`src/rtl/sap1_controller_sequencer.sv`:
```
// SAP-1 controller/sequencer.
//
// Drives the 12-bit control word that strobes every register in the SAP-1 datapath. A one-hot
// six-state ring (T1..T6) advances on the falling edge of CLK, so CON is settled well before the
// rising edge on which the datapath registers load. CON is a pure decode of the ring state and
// the opcode nibble from the instruction register.
//
// Ports:
//   CLK      system clock; the ring advances on its falling edge
//   CLR      asynchronous active-high reset (ring to T1, halt cleared)
//   opcode   upper nibble of the instruction register; must be stable during T4..T6
//   CON      control word:
//            [11]Cp [10]Ep [9]L_M_bar [8]CE_bar [7]L_I_bar [6]E_I_bar
//            [5]L_A_bar [4]E_A [3]Su [2]E_U [1]L_B_bar [0]L_O_bar
//   T        one-hot ring state, T[0]=T1 .. T[5]=T6
//   HLT_bar  low while halted; gates the external clock
//
// Build option:
//   VARIABLE_MACHINE_CYCLE_EN  when defined, the ring returns to T1 right after the last
//                              active execute state of each instruction instead of always
//                              running through T6.

module sap1_controller_sequencer #(
    parameter logic [3:0] LDA_OP = 4'h0,
    parameter logic [3:0] ADD_OP = 4'h1,
    parameter logic [3:0] SUB_OP = 4'h2,
    parameter logic [3:0] OUT_OP = 4'hE,
    parameter logic [3:0] HLT_OP = 4'hF
) (
    input  logic        CLK,
    input  logic        CLR,
    input  logic [3:0]  opcode,
    output logic [11:0] CON,
    output logic [5:0]  T,
    output logic        HLT_bar
);

    typedef enum logic [5:0] {
        StT1 = 6'b000001,
        StT2 = 6'b000010,
        StT3 = 6'b000100,
        StT4 = 6'b001000,
        StT5 = 6'b010000,
        StT6 = 6'b100000
    } state_e;

    localparam logic [11:0] ConIdle   = 12'h3E3;
    localparam logic [11:0] ConFetch1 = 12'h5E3;  // Ep, L_M_bar
    localparam logic [11:0] ConFetch2 = 12'hBE3;  // Cp
    localparam logic [11:0] ConFetch3 = 12'h263;  // CE_bar, L_I_bar
    localparam logic [11:0] ConAddrIr = 12'h1A3;  // E_I_bar, L_M_bar
    localparam logic [11:0] ConLdaT5  = 12'h2C3;  // CE_bar, L_A_bar
    localparam logic [11:0] ConLoadB  = 12'h2E1;  // CE_bar, L_B_bar
    localparam logic [11:0] ConAddT6  = 12'h3C7;  // E_U, L_A_bar
    localparam logic [11:0] ConSubT6  = 12'h3CF;  // E_U, L_A_bar, Su
    localparam logic [11:0] ConOutT4  = 12'h3F2;  // E_A, L_O_bar

    state_e state_q, state_d;
    logic   halted_q, halted_d;

    logic is_lda, is_add, is_sub, is_out, is_hlt;
    logic halt_now;
    logic end_at_t4, end_at_t5;

    always_comb begin
        is_lda = (opcode == LDA_OP);
        is_add = (opcode == ADD_OP);
        is_sub = (opcode == SUB_OP);
        is_out = (opcode == OUT_OP);
        is_hlt = (opcode == HLT_OP);
    end

    // Halt is recognised combinationally in T4 so HLT_bar can stop the external clock
    // before the next edge; the flag then latches on that falling edge.
    assign halt_now = (state_q == StT4) && is_hlt && !halted_q;

`ifdef VARIABLE_MACHINE_CYCLE_EN
    // OUT and NOP finish in T4, LDA in T5; ADD/SUB use the full ring. HLT never leaves T4.
    assign end_at_t4 = !(is_lda || is_add || is_sub || is_hlt);
    assign end_at_t5 = is_lda;
`else
    assign end_at_t4 = 1'b0;
    assign end_at_t5 = 1'b0;
`endif

    always_ff @(negedge CLK or posedge CLR) begin
        if (CLR) begin
            state_q  <= StT1;
            halted_q <= 1'b0;
        end else begin
            state_q  <= state_d;
            halted_q <= halted_d;
        end
    end

    always_comb begin
        state_d  = state_q;
        halted_d = halted_q;
        if (halted_q) begin
            state_d = state_q;
        end else if (halt_now) begin
            halted_d = 1'b1;
        end else begin
            unique case (state_q)
                StT1:    state_d = StT2;
                StT2:    state_d = StT3;
                StT3:    state_d = StT4;
                StT4:    state_d = end_at_t4 ? StT1 : StT5;
                StT5:    state_d = end_at_t5 ? StT1 : StT6;
                StT6:    state_d = StT1;
                default: state_d = StT1;
            endcase
        end
    end

    always_comb begin
        CON = ConIdle;
        if (!halted_q) begin
            unique case (state_q)
                StT1: CON = ConFetch1;
                StT2: CON = ConFetch2;
                StT3: CON = ConFetch3;
                StT4: begin
                    if (is_lda || is_add || is_sub) begin
                        CON = ConAddrIr;
                    end else if (is_out) begin
                        CON = ConOutT4;
                    end
                end
                StT5: begin
                    if (is_lda) begin
                        CON = ConLdaT5;
                    end else if (is_add || is_sub) begin
                        CON = ConLoadB;
                    end
                end
                StT6: begin
                    if (is_add) begin
                        CON = ConAddT6;
                    end else if (is_sub) begin
                        CON = ConSubT6;
                    end
                end
                default: CON = ConIdle;
            endcase
        end
    end

    assign T       = state_q;
    assign HLT_bar = !(halted_q || halt_now);

endmodule
```
`config.mk`:
```
export PLATFORM = ihp-sg13g2
export DESIGN_NAME = sap1_controller_sequencer
export DESIGN_NICKNAME = d
export VERILOG_FILES = /design/src/rtl/sap1_controller_sequencer.sv
export SDC_FILE = /design/constraint.sdc
export NUM_CORES = 1
export LEC_CHECK = 0
export BUFFER_PORTS_ARGS = -buffer_cell sg13g2_buf_4
export CORE_AREA = 30 30 93 96
export DETAILED_ROUTE_END_ITERATION = 10
export DIE_AREA = 0 0 123 126
export PLACE_DENSITY = 0.57
export SKIP_LAST_GASP = 1
export SLEW_MARGIN = 10
export SYNTH_ARGS = -nofsm -noshare
export SYNTH_HDL_FRONTEND = slang
export SYNTH_SLANG_ARGS = --single-unit
```
`constraint.sdc`:
```
create_clock -name CLK -period 1.65 [get_ports CLK]
set_input_delay 0.165 -clock CLK [delete_from_list [all_inputs] [get_ports CLK]]
set_output_delay 0.165 -clock CLK [all_outputs]
set_load 0.02 [all_outputs]
```
==> impl_metrics.py, run 1 <==
metrics = {
    "clocking": {
        "cts.clk_slew.worst_paths_ps": 30,
        "cts_buffer_depth": 2,
        "cts_buffers": 3,
        "cts_tree": "done",
        "cts_hold_buf": 0,
        "cts_max_level": 1,
        "clock-sinks": 7,
        "clockRootBuffer": "buf_2",
        "clk_latency_ps": 200,
    },
    "sta": {
        "worst_pin_slew_ps": 320,
        "finalClockSkew_ps": 16.9,
        "drv_fanout": 0,
        "maxSlewHeadroom_pct": 87.2,
        "finalHoldViolCount": 0,
        "rsz0062_at_grt": "yes",
        "maxSlewViolCount": 0,
        "setup_violations": 18,
        "final.setup.worst_slack_ps": -574,
        "fin_hold_ws_ps": 432,
    },
    "floorplanning": {
        "ios": 25,
        "die-area_um2": 15500,
        "core-area_um2": 4010,
        "die_w_um": 123,
        "initial_core_util_pct": 28.5,
        "row_count": 17,
        "nWellTaps": 0,
        "die_y_um": 126,
    },
    "drt": {
        "drt-wirelength-per-cell_um": 22.8,
        "via_per_inst": 5.36,
        "vias": 986,
        "drt_iter0_markers": 41,
        "wl_metal2_um": 2090,
        "drc": 0,
        "wirelength_um": 4200,
        "ant_nets": 0,
        "wl_metal3_um": 1950,
        "drtPass1Iterations": 4,
        "wl_metal4_um": 161,
    },
    "placed_design": {
        "port_buffers": 24,
        "place_inst": 151,
        "gp_congestion": 0.530,
        "dpl.hpwl_um": 3140,
        "placed_cell_area_um2": 1800,
    },
    "power": {
        "seq_power_share_pct": 25.4,
        "peakVddDrop_mv": 10.7,
        "power_per_cell_area_nw_per_um2": 634,
        "leakagePower_nw": 130,
        "swShare_pct": 39.2,
        "power_frac_comb_pct": 66.5,
        "clock_power_share_pct": 8.2,
        "p_total_mw": 1.39,
        "power.net_switching_uw": 545,
        "p_int_uw": 843,
    },
    "setup_path": {
        "cp.depth": 9,
        "arrival_ps": 2060,
        "reg2reg_slack_ps": 360,
        "critPathTopFamily": "simple AND/OR/NAND/NOR gates",
        "worstReg2RegEnd": "T[2]",
        "cp_slowest_stage_delay_ps": 210,
        "r2r_cells": 11,
        "cp-start-kind": "flip-flop",
        "reg2reg_from": "T[4]",
        "required_ps": 1480,
        "cp_num_buf_inv": 4,
        "end_kind": "primary output",
        "slowest_stage": "dfrbpq_2",
        "critPathMaxFanout": 5,
        "critPathKind": "reg2out",
        "cp_cell_sequence": "buf_1, nor3_2, buf_1, nand3_1, buf_4, nor2_2, nor3_2, or3_1, buf_4",
    },
    "yosys": {
        "synth_seq_cells": 7,
        "ys.flop_type": "dfrbpq_1",
        "synthTopCellsByArea": "dfrbpq_1 30%, nor2_1 8.3%, o21ai_1 4.8%, inv_1 4.3%, a21oi_1 4.0%",
        "synthesis.area_um2": 1140,
        "yosysTopAreaCell": "dfrbpq_1",
        "netlist_instances": 88,
        "syn_avg_cell_area_um2": 13.0,
        "synth_nets": 94,
        "synthDominantCellAreaShare_pct": 30.0,
        "ys_seq_area_share_pct": 30.0,
        "synth_warnings": 1,
        "synth_cell_type_count": 26,
    },
    "cells_and_area": {
        "final_cells": 184,
        "fin_util_pct": 54.6,
        "syn_to_final_growth_pct": 91.7,
        "antenna_cells": 0,
        "final_layout_size_suffix_gt1_share_pct": 38.0,
        "fin_nets": 191,
        "final_area_um2": 2190,
    },
    "run": {
        "drv_cap": 0,
    },
    "global_route": {
        "track_usage_pct": 3.58,
        "grt_pass1_vias": 903,
        "gr-total-overflow": 0,
        "antenna_found_initial": 0,
        "grt_start_max_net_pins": 9,
        "grt_first_pass_wirelength_um": 6260,
    },
    "min_path": {
        "whs_endpoint": "T[1]",
        "worstHoldPathCells": 2,
        "hp-start": "halted_q",
        "hold_class": "reg2reg",
    },
    "run_status": {
        "violations": "negative setup slack",
        "status": "complete, but fails checks",
    },
}
-- power by group through the flow --
stage / clock (mW) / combinational, mW / sequential (mW)
global placement: 0.0206 / 0.745 / 0.350
detailed placement: 0.0206 / 0.758 / 0.352
CTS: 0.114 / 0.821 / 0.352
finish: 0.114 / 0.922 / 0.352
floorplan: 0.0206 / 0.416 / 0.358
global route: 0.127 / 1.00 / 0.354
-- worst register-to-register path: stages, from the launching register on --
cell	delay (ps)
dfrbpq_2	210
buf_1	90
nor3_2	130
buf_1	100
nand3_1	80
buf_4	100
nor2_2	70
buf_1	90
nor2_2	60
buf_8	90
buf_1	70
o21ai_1	80
-- worst max path at each step --
| stage | start | endpoint | slack, ps |
|---|---|---|---|
| 2_1_floorplan | T[2] | CON[9] | -260 |
| 3_3_place_gp | T[5] | CON[0] | -370 |
| 3_5_place_dp | T[5] | CON[0] | -380 |
| 4_1_cts | T[5] | CON[0] | -580 |
| 5_1_grt | T[4] | CON[4] | -660 |
| 6_report | T[4] | CON[9] | -570 |
-- registers in the layout, indices dropped and copies added (netlist names) --
name,flops
T,6
halted_q,1
-- through the flow --
step	setup slack [ps]	setup TNS, ps
2_1_floorplan	-263	-1880
3_3_place_gp	-366	-3640
3_5_place_dp	-379	-3940
4_1_cts	-580	-6210
5_1_grt	-661	-7810
6_report	-574	-6370
-- timing repair --
| action | in CTS | in global routing |
|---|---|---|
| setup buffers | 12 | 20 |
| endpoints found under the hold margin | 0 | 0 |
| endpoints found under the setup margin | 14 | 21 |
| pin swaps | 14 | 15 |
| resized for setup | 11 | 20 |
| gates cloned | 0 | 0 |
-- cells by family (layout without fill, tap and decap cells) --
family | count (synthesis) | count (layout) | synth area share (%)
flip-flops | 7 | 7 | 30.0
AO/OA/AOI/OAI | 15 | 15 | 13.7
buffers and inverters | 11 | 107 | 9.54
multiplexers | 1 | 1 | 1.59
AND/OR/NAND/NOR | 51 | 51 | 41.3
XOR/XNOR | 3 | 3 | 3.82
-- cell usage in the layout (no fill, tap or decap), types with 2 or more instances in the layout --
master,instances
a21oi_1,4
a221oi_1,3
and2_1,2
buf_1,49
buf_2,13
buf_4,21
buf_8,8
dfrbpq_2,6
inv_1,16
nand2_1,3
nand2_2,3
nand3_1,5
nand4_1,2
nor2_1,9
nor2_2,6
nor2b_2,4
nor3_2,3
nor4_2,3
o21ai_1,6
or2_1,4
or3_1,3
xnor2_1,2
-- area by class of cell --
cell class | instances | area (um^2)
timing repair buffer | 88 | 940
sequential | 7 | 354
fill | 239 | 1820
clock buffer | 3 | 27.2
clock inverter | 8 | 43.5
inverter | 8 | 43.5
multi-input combinational | 70 | 780
-- Yosys cell counts (2+ instances only) --
cell,n
nand3_1,5
or3_1,3
o21ai_1,6
nor2_2,2
dfrbpq_1,7
a221oi_1,3
a21oi_1,5
xnor2_1,2
nor4_1,3
nand2_1,6
or2_1,4
and2_1,3
nand4_1,2
nor2b_1,4
nor3_1,2
nor2_1,13
inv_1,9
-- layer usage --
layer | track usage [%] | vias to the layer above | share of wire (%)
Metal1 | - | 499 | -
Metal2 | 8.69 | 453 | 50
Metal3 | 5.79 | 34 | 46
Metal4 | 0.209 | 0 | 3.8
Metal5 | 0 | - | 0
Note: power is estimated with default switching activity, not from simulation.
==> run 2, diff against run 1 <==
--- a/config.mk
+++ b/config.mk
@@ -6,10 +6,13 @@
 export NUM_CORES = 1
 export LEC_CHECK = 0
 export BUFFER_PORTS_ARGS = -buffer_cell sg13g2_buf_4
+export CAP_MARGIN = 20
 export CORE_AREA = 30 30 93 96
 export DETAILED_ROUTE_END_ITERATION = 10
 export DIE_AREA = 0 0 123 126
+export MAX_ROUTING_LAYER = Metal4
 export PLACE_DENSITY = 0.57
+export RECOVER_POWER = 25
 export SKIP_LAST_GASP = 1
 export SLEW_MARGIN = 10
 export SYNTH_ARGS = -nofsm -noshare
==> run 2 against run 1 <==
Net effect:
- the run still ends with negative setup slack unresolved
- design area decreased by 2.2%
- combinational power decreased by 3.0%
- critical path depth unchanged
- first-iteration DRC count increased by 17%
- routed wire length decreased by 0.17%
- worst hold slack got worse by 1.4 ps
- worst setup slack improved by 12 ps
- register-to-register slack about the same
- total power decreased by 2.1%
- core utilization decreased by 1.2 points
- critical path type unchanged
==> impl_metrics.py, run 2 (synthesized netlist as in run 1, its figures left out) <==
metrics = {
    "cells_and_area": {
        "layout_commonest_cell": "buf_1",
        "fin_nets": 188,
        "final_layout_size_suffix_gt1_share_pct": 37.0,
        "fin_util_pct": 53.3,
        "syn_to_final_growth_pct": 87.4,
        "antenna_cells": 0,
        "largest_reg_flops": 6,
        "final_area_um2": 2140,
        "final_cell_mix": "47 x buf_1, 20 x buf_4, 16 x inv_1, 13 x buf_2, 9 x nor2_1",
    },
    "global_route": {
        "gr-total-overflow": 0,
        "grt_start_max_net_pins": 9,
        "antenna_found_initial": 0,
        "grt_first_pass_wirelength_um": 6280,
        "track_usage_pct": 4.99,
        "grt_pass1_vias": 906,
    },
    "sta": {
        "maxSlewViolCount": 0,
        "worst_pin_slew_ps": 323,
        "drv_fanout": 0,
        "final.setup.worst_slack_ps": -562,
        "finalHoldViolCount": 0,
        "setup_violations": 19,
        "fin_hold_ws_ps": 430,
        "rsz0062_at_grt": "yes",
        "finalClockSkew_ps": 18.4,
        "maxSlewHeadroom_pct": 87.1,
    },
    "min_path": {
        "worstHoldPathCells": 2,
        "whs_endpoint": "T[1]",
        "hold_class": "reg2reg",
        "hp-start": "halted_q",
    },
    "drt": {
        "drc": 0,
        "drt_iter0_markers": 48,
        "drtPass1Iterations": 4,
        "wirelength_um": 4190,
        "ant_nets": 0,
        "drt-wirelength-per-cell_um": 23.1,
        "vias": 963,
        "via_per_inst": 5.32,
    },
    "setup_path": {
        "critPathKind": "reg2out",
        "worstReg2RegEnd": "T[2]",
        "cp-start-kind": "flip-flop",
        "reg2reg_from": "T[4]",
        "end_kind": "primary output",
        "r2r_cells": 11,
        "critPathMaxFanout": 5,
        "required_ps": 1480,
        "reg2reg_slack_ps": 370,
        "startpoint": "T[4]",
        "arrival_ps": 2050,
    },
    "floorplanning": {
        "nWellTaps": 0,
        "ios": 25,
        "die_y_um": 126,
        "row_count": 17,
        "initial_core_util_pct": 28.5,
        "die_w_um": 123,
        "die-area_um2": 15500,
        "core-area_um2": 4010,
    },
    "power": {
        "power_per_cell_area_nw_per_um2": 635,
        "leakagePower_nw": 130,
        "peakVddDrop_mv": 11.3,
    },
    "clocking": {
        "cts_tree": "done",
        "cts_buffers": 3,
        "cts_max_level": 1,
        "clockRootBuffer": "buf_2",
        "clock-sinks": 7,
        "clk_latency_ps": 200,
        "cts_buffer_depth": 2,
        "cts.clk_slew.worst_paths_ps": 30,
    },
    "placed_design": {
        "dpl.hpwl_um": 3140,
        "placed_cell_area_um2": 1800,
        "gp_congestion": 0.657,
        "port_buffers": 24,
    },
    "run_status": {
        "status": "complete, but fails checks",
        "violations": "negative setup slack",
    },
    "run": {
        "drv_cap": 0,
    },
}
-- run 2: cell types whose count changed in the layout (fill, tap and decap cells not counted) --
cell,delta
buf_1,-2
nor4_1,+1
buf_8,-1
buf_4,-1
dlygate4sd2_1,+1
nor4_2,-1
-- run 2: critical path: stages (launching register included) --
cell and delay [ps]:
dfrbpq_2 200, buf_1 80, nor3_2 130, buf_1 100
nand3_1 80, buf_4 100, nor2_2 70, nor3_2 50
or3_1 130, buf_4 90
-- run 2: how the worst max path moves through the flow --
stage,endpoint,depth (start not counted)
global route,CON[4],6
finish,CON[9],9
detailed placement,CON[0],6
global placement,CON[0],6
floorplan,CON[9],6
CTS,CON[0],6
-- run 2: area by class of cell --
class	count	area, um^2
Clock buffer	3	27.2
Sequential cell	7	354
Timing Repair Buffer	85	902
Clock inverter	8	43.5
Multi-Input combinational cell	70	769
Inverter	8	43.5
Fill cell	248	1870
-- run 2: through the flow --
stage / setup slack (ps) / total power [mW] / std cells / TNS [ps]
final: -562 / 1.36 / 181 / -6270
after global routing: -656 / 1.46 / 181 / -7860
after CTS: -580 / 1.29 / 172 / -6210
after detailed placement: -379 / 1.13 / 151 / -3940
after global placement: -366 / 1.12 / 151 / -3640
after floorplan: -263 / 0.794 / 88 / -1880
-- run 2: what timing repair did --
action                                  in CTS  in global routing
resized for setup                           11                 19
hold buffers                                 0                  0
setup buffers                               12                 16
endpoints found under the setup margin      14                 21
pin swaps                                   14                 15
-- run 2: report_power, final --
group	total [mW]	internal, mW	switching [mW]
logic	0.894	0.466	0.427
clock network	0.114	0.0510	0.0629
registers	0.351	0.307	0.0448
-- run 2: routing by layer --
metal   part of all wire [%]  up-vias  routed length [um]  track usage (%)
Metal1                     -      493                   -                -
Metal2                    48      430                1990             8.66
Metal3                    46       40                1920             5.81
Metal4                   6.5        0                 274            0.239
Metal5                     0        -                   0                -
